<file path="src/rtl/head_sram_arb.sv">
// Head SRAM arbiter: independent round-robin read/write arbitration, registered SRAM commands, tagged read return.
// Define HEAD_SRAM_ARB_HOST_PRIO_EN to give requester 0 strict priority on both ports.

module head_sram_arb #(
   parameter int REQ_NUM    = 3,
   parameter int ADDR_WIDTH = 9,
   parameter int DATA_WIDTH = 128,
   parameter int RD_LATENCY = 1
) (
   input  logic                          clk,
   input  logic                          rstn,
   input  logic [REQ_NUM-1:0]            req_ren,
   input  logic [REQ_NUM*ADDR_WIDTH-1:0] req_raddr,
   output logic [REQ_NUM-1:0]            req_rgnt,
   output logic [REQ_NUM-1:0]            req_rvalid,
   output logic [DATA_WIDTH-1:0]         req_rdata,
   input  logic [REQ_NUM-1:0]            req_wen,
   input  logic [REQ_NUM*ADDR_WIDTH-1:0] req_waddr,
   input  logic [REQ_NUM*DATA_WIDTH-1:0] req_wdata,
   input  logic [REQ_NUM*DATA_WIDTH-1:0] req_bwe,
   output logic [REQ_NUM-1:0]            req_wgnt,
   output logic                          sram_ren,
   output logic [ADDR_WIDTH-1:0]         sram_raddr,
   input  logic [DATA_WIDTH-1:0]         sram_rdata,
   output logic                          sram_wen,
   output logic [ADDR_WIDTH-1:0]         sram_waddr,
   output logic [DATA_WIDTH-1:0]         sram_wdata,
   output logic [DATA_WIDTH-1:0]         sram_bwe
);

   localparam int PTR_W     = (REQ_NUM > 1) ? $clog2(REQ_NUM) : 1;
   localparam int TAG_DEPTH = 1 + RD_LATENCY;

   typedef struct packed {
      logic             vld;
      logic             adv;
      logic [PTR_W-1:0] idx;
   } arb_t;

   typedef struct packed {
      logic             vld;
      logic [PTR_W-1:0] idx;
   } tag_t;

   // Search upward from ptr (mod REQ_NUM); cand stays below 2*REQ_NUM so one extra bit suffices.
   function automatic arb_t arbitrate(input logic [REQ_NUM-1:0] req, input logic [PTR_W-1:0] ptr);
      arb_t           res;
      logic [PTR_W:0] cand;
      res = '0;
      for (int k = 0; k < REQ_NUM; k++) begin
         cand = {1'b0, ptr} + (PTR_W+1)'(k);
         if (cand >= (PTR_W+1)'(REQ_NUM)) begin
            cand = cand - (PTR_W+1)'(REQ_NUM);
         end
         if (!res.vld && req[cand[PTR_W-1:0]]) begin
            res.vld = 1'b1;
            res.adv = 1'b1;
            res.idx = cand[PTR_W-1:0];
         end
      end
`ifdef HEAD_SRAM_ARB_HOST_PRIO_EN
      if (req[0]) begin
         res.vld = 1'b1;
         res.adv = 1'b0;
         res.idx = '0;
      end
`endif
      return res;
   endfunction

   function automatic logic [PTR_W-1:0] ptr_next(input logic [PTR_W-1:0] idx);
      if (idx == PTR_W'(REQ_NUM-1)) begin
         return '0;
      end
      return idx + PTR_W'(1);
   endfunction

   function automatic logic [REQ_NUM-1:0] onehot(input logic [PTR_W-1:0] idx);
      logic [REQ_NUM-1:0] oh;
      for (int i = 0; i < REQ_NUM; i++) begin
         oh[i] = (idx == PTR_W'(i));
      end
      return oh;
   endfunction

   logic [PTR_W-1:0]      rd_ptr_q, rd_ptr_d;
   logic [PTR_W-1:0]      wr_ptr_q, wr_ptr_d;
   arb_t                  rd_arb_s, wr_arb_s;
   logic [ADDR_WIDTH-1:0] raddr_sel_s, waddr_sel_s;
   logic [DATA_WIDTH-1:0] wdata_sel_s, bwe_sel_s;
   logic                  sram_ren_q, sram_wen_q;
   logic [ADDR_WIDTH-1:0] sram_raddr_q, sram_waddr_q;
   logic [DATA_WIDTH-1:0] sram_wdata_q, sram_bwe_q;
   tag_t                  tag_q [TAG_DEPTH];

   // Grants are forced low during reset by masking the requests.
   always_comb begin
      rd_arb_s = arbitrate(req_ren & {REQ_NUM{rstn}}, rd_ptr_q);
      wr_arb_s = arbitrate(req_wen & {REQ_NUM{rstn}}, wr_ptr_q);
      if (rd_arb_s.vld) begin
         req_rgnt = onehot(rd_arb_s.idx);
      end else begin
         req_rgnt = '0;
      end
      if (wr_arb_s.vld) begin
         req_wgnt = onehot(wr_arb_s.idx);
      end else begin
         req_wgnt = '0;
      end
      if (rd_arb_s.adv) begin
         rd_ptr_d = ptr_next(rd_arb_s.idx);
      end else begin
         rd_ptr_d = rd_ptr_q;
      end
      if (wr_arb_s.adv) begin
         wr_ptr_d = ptr_next(wr_arb_s.idx);
      end else begin
         wr_ptr_d = wr_ptr_q;
      end
   end

   // AND-OR select of the granted requester's command fields.
   always_comb begin
      raddr_sel_s = '0;
      waddr_sel_s = '0;
      wdata_sel_s = '0;
      bwe_sel_s   = '0;
      for (int i = 0; i < REQ_NUM; i++) begin
         raddr_sel_s = raddr_sel_s | (req_raddr[i*ADDR_WIDTH +: ADDR_WIDTH] & {ADDR_WIDTH{rd_arb_s.idx == PTR_W'(i)}});
         waddr_sel_s = waddr_sel_s | (req_waddr[i*ADDR_WIDTH +: ADDR_WIDTH] & {ADDR_WIDTH{wr_arb_s.idx == PTR_W'(i)}});
         wdata_sel_s = wdata_sel_s | (req_wdata[i*DATA_WIDTH +: DATA_WIDTH] & {DATA_WIDTH{wr_arb_s.idx == PTR_W'(i)}});
         bwe_sel_s   = bwe_sel_s   | (req_bwe[i*DATA_WIDTH +: DATA_WIDTH]   & {DATA_WIDTH{wr_arb_s.idx == PTR_W'(i)}});
      end
   end

   // Arbiter pointers and registered SRAM command; idle cycles hold address/data but drop enables and bwe.
   always_ff @(posedge clk) begin
      if (!rstn) begin
         rd_ptr_q     <= '0;
         wr_ptr_q     <= '0;
         sram_ren_q   <= 1'b0;
         sram_wen_q   <= 1'b0;
         sram_raddr_q <= '0;
         sram_waddr_q <= '0;
         sram_wdata_q <= '0;
         sram_bwe_q   <= '0;
      end else begin
         rd_ptr_q   <= rd_ptr_d;
         wr_ptr_q   <= wr_ptr_d;
         sram_ren_q <= rd_arb_s.vld;
         sram_wen_q <= wr_arb_s.vld;
         if (rd_arb_s.vld) begin
            sram_raddr_q <= raddr_sel_s;
         end
         if (wr_arb_s.vld) begin
            sram_waddr_q <= waddr_sel_s;
            sram_wdata_q <= wdata_sel_s;
            sram_bwe_q   <= bwe_sel_s;
         end else begin
            sram_bwe_q   <= '0;
         end
      end
   end

   // Read tag pipeline; stage RD_LATENCY lines up with sram_rdata, reset drops in-flight reads.
   always_ff @(posedge clk) begin
      if (!rstn) begin
         for (int s = 0; s < TAG_DEPTH; s++) begin
            tag_q[s] <= '0;
         end
      end else begin
         tag_q[0] <= {rd_arb_s.vld, rd_arb_s.idx};
         for (int s = 1; s < TAG_DEPTH; s++) begin
            tag_q[s] <= tag_q[s-1];
         end
      end
   end

   // One-hot read-valid decode of the aligned tag stage.
   always_comb begin
      if (tag_q[RD_LATENCY].vld) begin
         req_rvalid = onehot(tag_q[RD_LATENCY].idx);
      end else begin
         req_rvalid = '0;
      end
   end

   assign req_rdata  = sram_rdata;
   assign sram_ren   = sram_ren_q;
   assign sram_raddr = sram_raddr_q;
   assign sram_wen   = sram_wen_q;
   assign sram_waddr = sram_waddr_q;
   assign sram_wdata = sram_wdata_q;
   assign sram_bwe   = sram_bwe_q;

endmodule

</file>
<file path="config.mk">
export PLATFORM = ihp-sg13g2
export DESIGN_NAME = head_sram_arb
export DESIGN_NICKNAME = d
export VERILOG_FILES = /design/src/rtl/head_sram_arb.sv
export SDC_FILE = /design/constraint.sdc
export NUM_CORES = 1
export LEC_CHECK = 0
export ABC_AREA = 1
export BUFFER_PORTS_ARGS = -buffer_cell sg13g2_buf_2
export CORE_AREA = 22 22 445 448
export DETAILED_ROUTE_END_ITERATION = 12
export DIE_AREA = 0 0 467 470
export GPL_ROUTABILITY_DRIVEN = 0
export PLACE_DENSITY = 0.46
export SETUP_SLACK_MARGIN = 0.4
export SYNTH_ARGS = -nofsm -noshare
export SYNTH_HDL_FRONTEND = slang
export SYNTH_SLANG_ARGS = --single-unit
</file>
<file path="constraint.sdc">
create_clock -name clk -period 1.25 [get_ports clk]
set_input_delay 0.0625 -clock clk [delete_from_list [all_inputs] [get_ports clk]]
set_output_delay 0.0625 -clock clk [all_outputs]
set_load 0.01 [all_outputs]
</file>
# ---- Yosys cells after proc, flatten, opt, wreduce, memory -nomap -nowiden
# Memories as Yosys holds them, arrays and structs flattened.
# Cells that the tools add are included.
dict set report word_totals {
  output_inout_bits 413
  regBits 280
  wordCells 114
  memories 1
  mem_bits_rw 6
}
# memory depth word_bits read_ports rd_clocked_by_memory_dff wr line_no
set mem_list {}
lappend mem_list {tag_q 2 3 2 0 2 94} ;# tag_t tag_q [TAG_DEPTH];
dict set report op_classes {
  n_lt_le_gt_ge 12
  bitwise_logic 24
  n_reduce_logical 12
  muxes 39
  addsub 12
  n_eq_ne 6
}
# operator count
set op_table {}
lappend op_table {{bitwise AND 128 bit} 6}
lappend op_table {{bitwise OR 128 bit} 4}
lappend op_table {{bitwise AND 9 bit} 6}
lappend op_table {{bitwise OR 9 bit} 4}
lappend op_table {{two-way mux 4 bit} 6}
lappend op_table {{two-way mux 2 bit} 10}
lappend op_table {{< comparator 2 x 3 -> 1 bit (second input constant)} 6}
lappend op_table {{two-way mux 3 bit} 5}
lappend op_table {{binary-select mux 1 bit (select 2 bit)} 6}
lappend op_table {{greater-or-equal comparator 3 x 2 -> 1 bit (second input constant)} 4}
lappend op_table {{two-way mux 1 bit} 12}
lappend op_table {{subtractor 2 bit (second input constant)} 6}
lappend op_table {{adder 2 x 1 -> 3 bit (second input constant)} 2}
lappend op_table {{adder 2 x 2 -> 3 bit (second input constant)} 2}
lappend op_table {{bitwise AND 3 bit} 2}
lappend op_table {{== test 2 x 1 -> 1 bit (second input constant)} 3}
lappend op_table {{== test 2 bit (second input constant)} 3}
lappend op_table {{logical NOT 2 bit} 3}
lappend op_table {{adder 2 x 1 -> 2 bit (second input constant)} 2}
lappend op_table {{greater-or-equal comparator 2 bit (second input constant)} 2}
lappend op_table {{logical AND 1 bit} 4}
lappend op_table {{logical NOT 1 bit} 4}
lappend op_table {{bitwise OR 1 bit} 2}
lappend op_table {{AND reduction 2 bit} 1}

# ---- Depth between registers and ports, before layout
# Gate-level depths: netlist (run 1).
dict set report depth {
  word_depth 15
  mapped_depth 16
  mapped_depth_nobuf 12
}

# ---- Worst setup path before layout (run 1)
# Ideal clock, no wire load.
dict set report synth_path {
  kind {register to register}
  from {register wr_ptr_q[1]}
  to {register sram_bwe_q[54], in the netlist sram_bwe[54]}
  required_time_ns 1.124
  stages_incl_launch_ff 17
  t_arrival_ns 1.230
  synth_period_minus_slack_ns 1.356
  path_slack_ns -0.106
  cell_sequence {dfrbpq_1 > buf_8 > inv_1 > nor2_2 > nor2_2 > nand2_1 > nand2_1 > nor2_2 > nand3_1 > nand2_2 > buf_8 > nor2_2 > nand2_2 > buf_8 > buf_16 > buf_16 > o21ai_1}
}
dict set report synth_via {
  elab_chain_len 15
  elab_cells_between_ends 33
  classes_between {add/sub (5); order compare (3); eq/ne (2); mux (12); bitwise (5); reduce/logical (6)}
}
# element line_no
set synth_rtl {}
lappend synth_rtl {{start: declaration} 87} ;# logic [PTR_W-1:0] wr_ptr_q, wr_ptr_d;
lappend synth_rtl {{start signal: assignment} 149} ;# wr_ptr_q <= wr_ptr_d;
lappend synth_rtl {{parallel branches: the longest is 10 deep, another holds adder 2 x 1 -> 3 bit} --}
lappend synth_rtl {{two-way mux 4 bit (*)} 55} ;# if (!res.vld && req[cand[PTR_W-1:0]]) begin
lappend synth_rtl {{== test 2 x 1 -> 1 bit / logical NOT 2 bit (equally long branches)} 132} ;# bwe_sel_s = bwe_sel_s | (req_bwe[i*DATA_WIDTH +: DATA_WIDTH] & {DATA_WIDTH{wr_arb_s.idx == PTR_W'(i)}});
lappend synth_rtl {{bitwise AND 128 bit} 132}
lappend synth_rtl {{bitwise OR 128 bit (2 in series)} 132}
lappend synth_rtl {{end signal: assignment} 158} ;# sram_bwe_q <= bwe_sel_s;
lappend synth_rtl {{end: declaration} 93} ;# logic [DATA_WIDTH-1:0] sram_wdata_q, sram_bwe_q;
# Mark *: on every way between the ends. The select of a mux whose other input is x is not followed.
# A chain may end at the register's enable or synchronous reset.

# ---- Worst setup path after layout (run 1)
dict set report layout_path {
  from {register wr_ptr_q[0]}
  to {register sram_bwe_q[115], in the netlist sram_bwe[115]}
}
# Same word-level chain as after synthesis.

==> impl_metrics.ini, run 1 <==
[finish]
layout-drive-gt1-share = 0.439
fill_cells = 11300
final_util = 0.362
stdcell_count = 4486
num_antenna_cells = 0
final_nets = 5441
finalInstanceArea_sq_um = 64700
syn_to_final_growth_pct = 112

[global_route]
grt_pass1_wl_mm = 220
grt_usage = 0.0925
antenna_found_initial = 2
grt_max_degree = 9
grt_pass1_vias = 23800
overflow = 0

[cts]
cts_buffer_depth = 3
cts_root_buf = buf_16
cts.sinks = 285
cts-buffers-inserted = 45
htree_levels = 3
cts_tree = done
clk_latency_ps = 280
path_clk_slew_ps = 30

[detailed_routing]
metal3_length_mm = 69.9
drc = 0
ant_nets = 0
wl_per_cell_um = 37.0
drt_iter0_markers = 1408
num_vias = 23300
wl_mm = 166
vias_per_cell = 5.20
wl_metal4_mm = 8.73
wl_metal2_mm = 87.2
first_pass_iters = 5

[timing]
whs_ps = 52.2
setup_violations = 283
timing.final.ws_setup_ps = -438
drv_fanout = 0
hold_viol_final = 0
fmaxAchievable_mhz = 592
grt_setup_unrepaired = yes
worstMarginPinSlew_ps = 246
timing.final.crit_share = 1.35
clock_skew_ps = 6.73
slew_headroom = 0.902
post-route-min-period_ps = 1690
finalMaxSlewViolations = 0

[placement]
post-dp-hpwl_mm = 131
dp_cells = 3698
dpl_cell_area_sq_um = 45100
port_buffers = 1114

[logic_synthesis]
yosys.area.top_type = dfrbpq_1
synth_top_area_frac = 0.457
synth.yosys.seq_area_share = 0.457
synth_most_common_cell = nand2_1
avgSynthCellArea_sq_um = 13.8
synthCells = 2218
synth_top_cells_by_count = 470 x nand2_1, 298 x inv_1, 293 x nor2_1, 285 x dfrbpq_1, 153 x nand3_1
synth.distinct_cells = 23
synth_area_sq_um = 30600
ys_seq_elements = 285
yosys_warnings = 1
synth.area.top_cells = dfrbpq_1 46%, nand2_1 11%, nor2_1 7.0%
synth_ff_type = dfrbpq_1

[floorplan]
chipHeight_um = 470
start_util = 0.171
tapCellCount = 0
die-width_um = 467
coreArea_sq_um = 179000
io_pins = 1371
fp-row-count = 112
fp.dieArea_sq_um = 219000

[worst_setup_path]
worstSetupPathType = reg2reg
cp_max_fo = 8
cp-start-kind = register
slowest_delay_ps = 200
cp_cell_sequence = inv_4, nor2_2, nor2_2, buf_1, buf_2, nor2_2, nand3_1, nand2_2, buf_1, nor2_2, nand2_2, buf_8, buf_16, buf_16, buf_16, buf_16, o21ai_1
end_kind = register
cp.required_ps = 1380
crit_arrival_ps = 1820
cp_slowest_cell = dfrbpq_2
path_buf_inv = 9
cp_top_family = buffers and inverters

[pwr]
finalPower_mw = 55.7
ir_worst_vdd_mv = 21.6
powerDensity_nw_per_um2 = 861
p_leak_nw = 7870

[job]
max_cap_violations = 0

[min_path]
hold_path_class = in2reg

[status]
violations = negative setup slack
status = complete, but fails checks
## final timing paths
path | from | end | slack (ps) | cells past startpoint
worst max register to register | wr_ptr_q[0] | sram_bwe[115] | -440 | 17
worst max-delay path | wr_ptr_q[0] | sram_bwe[115] | -440 | 17
worst min register to register | tag_q[0][0] | tag_q[0][3] | 260 | 2
worst min-delay path | req_wdata[37] | sram_wdata[37] | 50 | 5
## cells by family (layout without fill, tap and decap cells)
logic type / Yosys count / after routing / synth area share
other: 1 / 285 / 0.000237
AOI/OAI and AO/OA: 267 / 267 / 0.0871
and+or+nand+nor: 1089 / 1089 / 0.279
buffers and inverters: 576 / 2560 / 0.177
DFF: 285 / 285 / 0.457
## where the power goes
| group | switching, mW | internal (mW) |
|---|---|---|
| sequential | 1.29 | 17.3 |
| clock | 3.16 | 5.76 |
| combinational | 12.2 | 16.0 |
| total | 16.6 | 39.1 |
## registers in the layout, summed over array words and instances (netlist names)
name        count
sram_bwe      128
sram_wdata    128
sram_raddr      9
sram_waddr      9
tag_q           6
rd_ptr_q        2
wr_ptr_q        2
sram_wen        1
## placed cells by master (no fill, tap or decap), drive strengths merged
master / n
nand3: 153
a22oi: 129
nor2b: 9
and3: 1
nor2: 300
dlygate4sd3: 615
nand4: 2
nand2: 475
nor3: 149
dfrbpq: 285
a21oi: 10
tiehi: 285
inv: 300
o21ai: 128
buf: 1645
## per-layer routing
layer,global-route usage,share of wire
Metal5,0.000201,0.0015
Metal2,0.230,0.53
Metal3,0.141,0.42
Metal4,0.00825,0.053
## through the flow
step | setup TNS (ps) | setup slack [ps]
2_1_floorplan | -18720 | -96.4
3_3_place_gp | -103240 | -544
3_5_place_dp | -95900 | -672
4_1_cts | -87730 | -375
5_1_grt | -134080 | -568
6_report | -90910 | -438
## layout make-up
| type | instances | area, sq um | share of cell area |
|---|---|---|---|
| repair buffers | 2210 | 31500 | 0.486 |
| flip-flops and latches | 285 | 14000 | 0.216 |
| multi-input cells | 1356 | 13300 | 0.205 |
| clock buffers | 50 | 2250 | 0.0347 |
| tie cells | 285 | 2070 | 0.0319 |
| inverters | 300 | 1710 | 0.0263 |
## worst min-delay path, cell delays in order
cell and delay, ps:
buf_2 60, inv_1 40, nor3_2 40, nor2_2 60, nor2_1 30
## repair_timing
item / CTS / global route
setup buffers: 87 / 36
gates resized for setup: 435 / 266
pin swaps: 138 / 159
hold endpoints to repair: 260 / 3
setup endpoints to repair: 292 / 291
hold buffers: 611 / 4
Note: power is estimated with default switching activity, not from simulation.
==> run 2: changes to the inputs <==
==> constraint.sdc (replaced) <==
create_clock -name clk -period 1.5 [get_ports clk]
set_input_delay 0.075 -clock clk [delete_from_list [all_inputs] [get_ports clk]]
set_output_delay 0.075 -clock clk [all_outputs]
set_load 0.01 [all_outputs]
==> run 2 against run 1 <==
Critical path type unchanged. Utilization is 1.6 points lower. Sequential share of layout area is 0.98 points higher. Sequential cell count stayed put. Die area stayed put. First-iteration DRC count is 5.6% higher. Global-route usage is 0.18 points higher. Routed wire length is 0.95% higher. Fmax is 0.66% higher. Total power is 21% lower. Sequential power is 17% lower. The run still ends with negative setup slack unresolved. Worst hold slack better by 3.5 ps.
==> impl_metrics.ini, run 2 (same netlist as run 1, synthesis figures left out) <==
[status]
status = complete, but fails checks
violations = negative setup slack

[detailed_routing]
first_pass_iters = 5
drc = 0
wl_per_cell_um = 37.7
wl_mm = 168
num_vias = 23300
ant_nets = 0
vias_per_cell = 5.24
drt_iter0_markers = 1487

[pwr]
powerDensity_nw_per_um2 = 713
p_leak_nw = 7950
ir_worst_vdd_mv = 11.2
finalPower_mw = 44.1

[finish]
layout_commonest_cell = buf_2
layout-drive-gt1-share = 0.419
layout_common_cells = 1188 x buf_2, 564 x dlygate4sd3_1, 297 x nand2_1
final_nets = 5399
stdcell_count = 4444
num_antenna_cells = 0
syn_to_final_growth_pct = 102

[job]
max_cap_violations = 0

[cts]
cts-buffers-inserted = 45
cts.sinks = 285
cts_buffer_depth = 3
htree_levels = 3
clk_latency_ps = 280
cts_root_buf = buf_16
cts_tree = done
path_clk_slew_ps = 30

[worst_setup_path]
r2r_cells = 18
cp-start-kind = register
crit_arrival_ps = 1840
end_kind = register
path_depth = 18
worstSetupPathType = reg2reg
cp.required_ps = 1660
cp_max_fo = 8
slowest_delay_ps = 190
cp_top_family = buffers and inverters
cp_slowest_cell = dfrbpq_2
cp_cell_sequence = inv_2, nor2_2, buf_2, nand2_2, nand3_1, nor2_2, nand3_1, buf_1, buf_1, nand3_1, buf_8, buf_1, buf_8, buf_16, buf_8, nor3_2, nor2_2, nor2_1
path_buf_inv = 9

[placement]
place_ws_ps = -407
post-dp-hpwl_mm = 134
dp_cells = 3699
port_buffers = 1114

[floorplan]
start_util = 0.171
io_pins = 1371
tapCellCount = 0
fp.dieArea_sq_um = 219000
coreArea_sq_um = 179000
chipHeight_um = 470
fp-row-count = 112
die-width_um = 467

[timing]
fmaxAchievable_mhz = 596
post-route-min-period_ps = 1680
finalMaxSlewViolations = 0
drv_fanout = 0
grt_setup_unrepaired = yes
slew_headroom = 0.889
worstMarginPinSlew_ps = 279
timing.final.ws_setup_ps = -177
hold_viol_final = 0
setup_violations = 276
timing.final.crit_share = 1.12
clock_skew_ps = 11.5

[min_path]
hold_path_class = in2reg
hold_depth = 3

[global_route]
antenna_found_initial = 2
grt_pass1_wl_mm = 222
grt_max_degree = 9
overflow = 0
grt_pass1_vias = 23700
grt_usage = 0.0943
==> run 2: worst register-to-register path, delay by kind of cell, from the launching register on <==
| family | cells | stage delay, ps |
|---|---|---|
| and+or+nand+nor | 9 | 610 |
| buffers and inverters | 9 | 750 |
| DFF | 1 | 190 |
==> run 2: routing by layer <==
| layer | track usage | routed length (um) |
|---|---|---|
| Metal5 | 0 | 135 |
| Metal3 | 0.140 | 68400 |
| Metal4 | 0.00980 | 9970 |
| Metal2 | 0.238 | 89200 |
==> run 2: timing repair <==
action / in CTS / in global routing
setup endpoints to repair: 284 / 287
cloned: 0 / 0
endpoints found under the hold margin: 257 / 3
hold buffers: 561 / 3
pin swaps: 123 / 102
resized for setup: 374 / 99
setup buffers: 100 / 31
==> run 2: layout make-up <==
type / count / area, sq um
Fill cell: 11600 / 117000
Timing Repair Buffer: 2168 / 28900
Sequential cell: 285 / 14000
Multi-Input combinational cell: 1356 / 13000
Clock buffer: 50 / 2250
Tie cell: 285 / 2070
Inverter: 300 / 1680
==> run 2: final timing paths <==
path,to,from,slack [ps]
worst min register to register,tag_q[0][4],tag_q[0][1],260
worst max-delay path,sram_wdata[21],wr_ptr_q[0],-180
worst min-delay path,sram_bwe[80],req_bwe[336],60
worst max register to register,sram_wdata[21],wr_ptr_q[0],-180
==> run 2: power by group <==
group          internal, mW  switching (mW)
clock network          4.80            2.73
registers              14.4           0.978
logic                  11.5            9.70
==> run 2: per-stage QoR <==
step,hold slack (ps),setup TNS (ps),area [sq um],utilization
floorplan,185,0,34800,-
global placement,150,-29520,45000,0.251
detailed placement,150,-34220,45000,0.251
CTS,0.0638,-34660,60800,0.340
global route,2.83,-63900,61900,0.346
finish,55.7,-20450,61900,0.346
==> run 3: changes to the inputs <==
--- a/config.mk
+++ b/config.mk
@@ -12,6 +12,7 @@
 export DIE_AREA = 0 0 467 470
 export GPL_ROUTABILITY_DRIVEN = 0
 export PLACE_DENSITY = 0.46
+export REMOVE_ABC_BUFFERS = 1
 export SETUP_SLACK_MARGIN = 0.4
 export SYNTH_ARGS = -nofsm -noshare
 export SYNTH_HDL_FRONTEND = slang
==> run 3 against run 2 <==
The run still ends with negative setup slack unresolved. Worst hold slack got worse by 7.3 ps. Combinational power rose by 8%. Utilization fell by 0.71 points. Critical path depth rose by 2. Critical path type unchanged.
==> impl_metrics.ini, run 3 (same netlist as run 1, synthesis figures left out) <==
[cts]
cts.sinks = 285
cts_root_buf = buf_16
clk_latency_ps = 290
htree_levels = 3
cts_buffer_depth = 3
cts_tree = done
cts-buffers-inserted = 45
path_clk_slew_ps = 30

[min_path]
hold_path_class = in2reg

[global_route]
grt_pass1_wl_mm = 248
grt_usage = 0.110
grt_max_degree = 9
overflow = 0
grt_pass1_vias = 23300
antenna_found_initial = 1

[detailed_routing]
drc = 0
wl_per_cell_um = 45.8
vias_per_cell = 5.29
ant_nets = 0
drt_iter0_markers = 1289
wl_mm = 196
num_vias = 22600
first_pass_iters = 4

[placement]
dp_cells = 3716
post-dp-hpwl_mm = 162
port_buffers = 1114
place_ws_ps = -404

[finish]
multi_input_area_sq_um = 12800
final_nets = 5235
syn_to_final_growth_pct = 98.2
layout_commonest_cell = buf_2
final_util = 0.339
num_antenna_cells = 0
fill_cells = 11700
layout_common_cells = 1162 x buf_2, 388 x dlygate4sd3_1, 331 x nand2_1
seqCellArea_sq_um = 14000
stdcell_count = 4280
layout-drive-gt1-share = 0.439

[timing]
post-route-min-period_ps = 1720
grt_setup_unrepaired = yes
worstMarginPinSlew_ps = 300
timing.final.ws_setup_ps = -224
clock_skew_ps = 7.85
fmaxAchievable_mhz = 580
drv_fanout = 0
whs_ps = 48.5
timing.final.crit_share = 1.15
hold_viol_final = 0
finalMaxSlewViolations = 0
tns_ps = -37830
slew_headroom = 0.880
setup_violations = 268

[worst_setup_path]
crit_arrival_ps = 1880
end_kind = register
crit_top_cell = buf_16
cp_cell_sequence = inv_2, nor2_2, nor2_2, nand2_2, nand3_1, nor2_2, nand3_1, nand2_2, buf_8, buf_8, buf_8, buf_16, buf_16, buf_16, buf_16, buf_16, nand2_2, nand3_1, nor2_2, nor2_1
cp_max_fo = 5
path_buf_inv = 9
slowest_delay_ps = 190
cp.required_ps = 1660
cp-start-kind = register
cp_slowest_cell = dfrbpq_2
cp_top_family = simple AND/OR/NAND/NOR gates
worstSetupPathType = reg2reg

[pwr]
switching_share = 0.304
seqPwrFrac = 0.336
pwr-share-clk = 0.164
ir_worst_vdd_mv = 10.7
powerDensity_nw_per_um2 = 755
p_leak_nw = 8020
combPwrFrac = 0.500
cellInternalPower_mw = 31.9
p_switching_mw = 13.9

[status]
status = complete, but fails checks
violations = negative setup slack

[floorplan]
start_util = 0.171
io_pins = 1371
die-width_um = 467
fp-row-count = 112
coreArea_sq_um = 179000
tapCellCount = 0
fp.dieArea_sq_um = 219000
chipHeight_um = 470

[job]
max_cap_violations = 0
[run 3: changes by cell type in the layout (fill, tap and decap cells not counted), sizes merged]
cell,previous run,this run
buf,1654,1666
dlygate4sd3,564,388
[run 3: power groups by stage]
| stage | clock network [mW] | registers (mW) | logic, mW |
|---|---|---|---|
| floorplan | 0 | 13.8 | 3.90 |
| global placement | 0 | 15.5 | 15.0 |
| detailed placement | 0 | 15.5 | 15.0 |
| CTS | 7.64 | 15.4 | 21.3 |
| global route | 7.94 | 15.6 | 24.4 |
| finish | 7.51 | 15.4 | 22.9 |
[run 3: cell type report]
cell class / count / area share
clock buffer: 50 / 0.0370
sequential: 285 / 0.230
multi-input combinational: 1356 / 0.212
tie: 285 / 0.0341
timing repair buffer: 2004 / 0.459
inverter: 300 / 0.0277
[run 3: worst reg2reg max path, stage by stage, from the launching register on]
cell	delay, ps
dfrbpq_2	190
inv_2	30
nor2_2	80
nor2_2	90
nand2_2	40
nand3_1	80
nor2_2	80
nand3_1	120
nand2_2	90
buf_8	90
buf_8	60
buf_8	60
buf_16	70
buf_16	80
buf_16	100
buf_16	70
buf_16	60
nand2_2	40
nand3_1	50
nor2_2	40
nor2_1	60
[run 3: timing repair]
| item | in CTS | in global routing |
|---|---|---|
| setup endpoints to repair | 284 | 288 |
| cloned | 0 | 0 |
| pin swaps | 162 | 126 |
| resized for setup | 634 | 197 |
| hold buffers | 384 | 4 |
| setup buffers | 82 | 44 |
| hold endpoints to repair | 220 | 4 |
[run 3: path summary, 6_finish.rpt]
check / startpoint / to / slack, ps / cells past startpoint
min: req_bwe[325] / sram_bwe[69] / 50 / 3
max reg2reg: wr_ptr_q[0] / sram_wdata[73] / -220 / 20
max: wr_ptr_q[0] / sram_wdata[73] / -220 / 20
min reg2reg: tag_q[0][1] / tag_q[0][4] / 250 / 2
[run 3: layer usage]
metal	wire length (um)	track usage	vias to the layer above	share of wire
Metal5	12200	0.0255	-	0.062
Metal4	6290	0.00428	137	0.032
Metal3	88300	0.181	802	0.45
Metal2	89300	0.230	10700	0.46
Metal1	-	-	11000	-
[run 3: per-stage QoR]
stage          total power, mW  instance area [sq um]
2_1_floorplan             17.8                  28900
3_3_place_gp              30.4                  43600
3_5_place_dp              30.5                  43600
4_1_cts                   44.3                  58600
5_1_grt                   48.0                  60600
6_report                  45.8                  60600
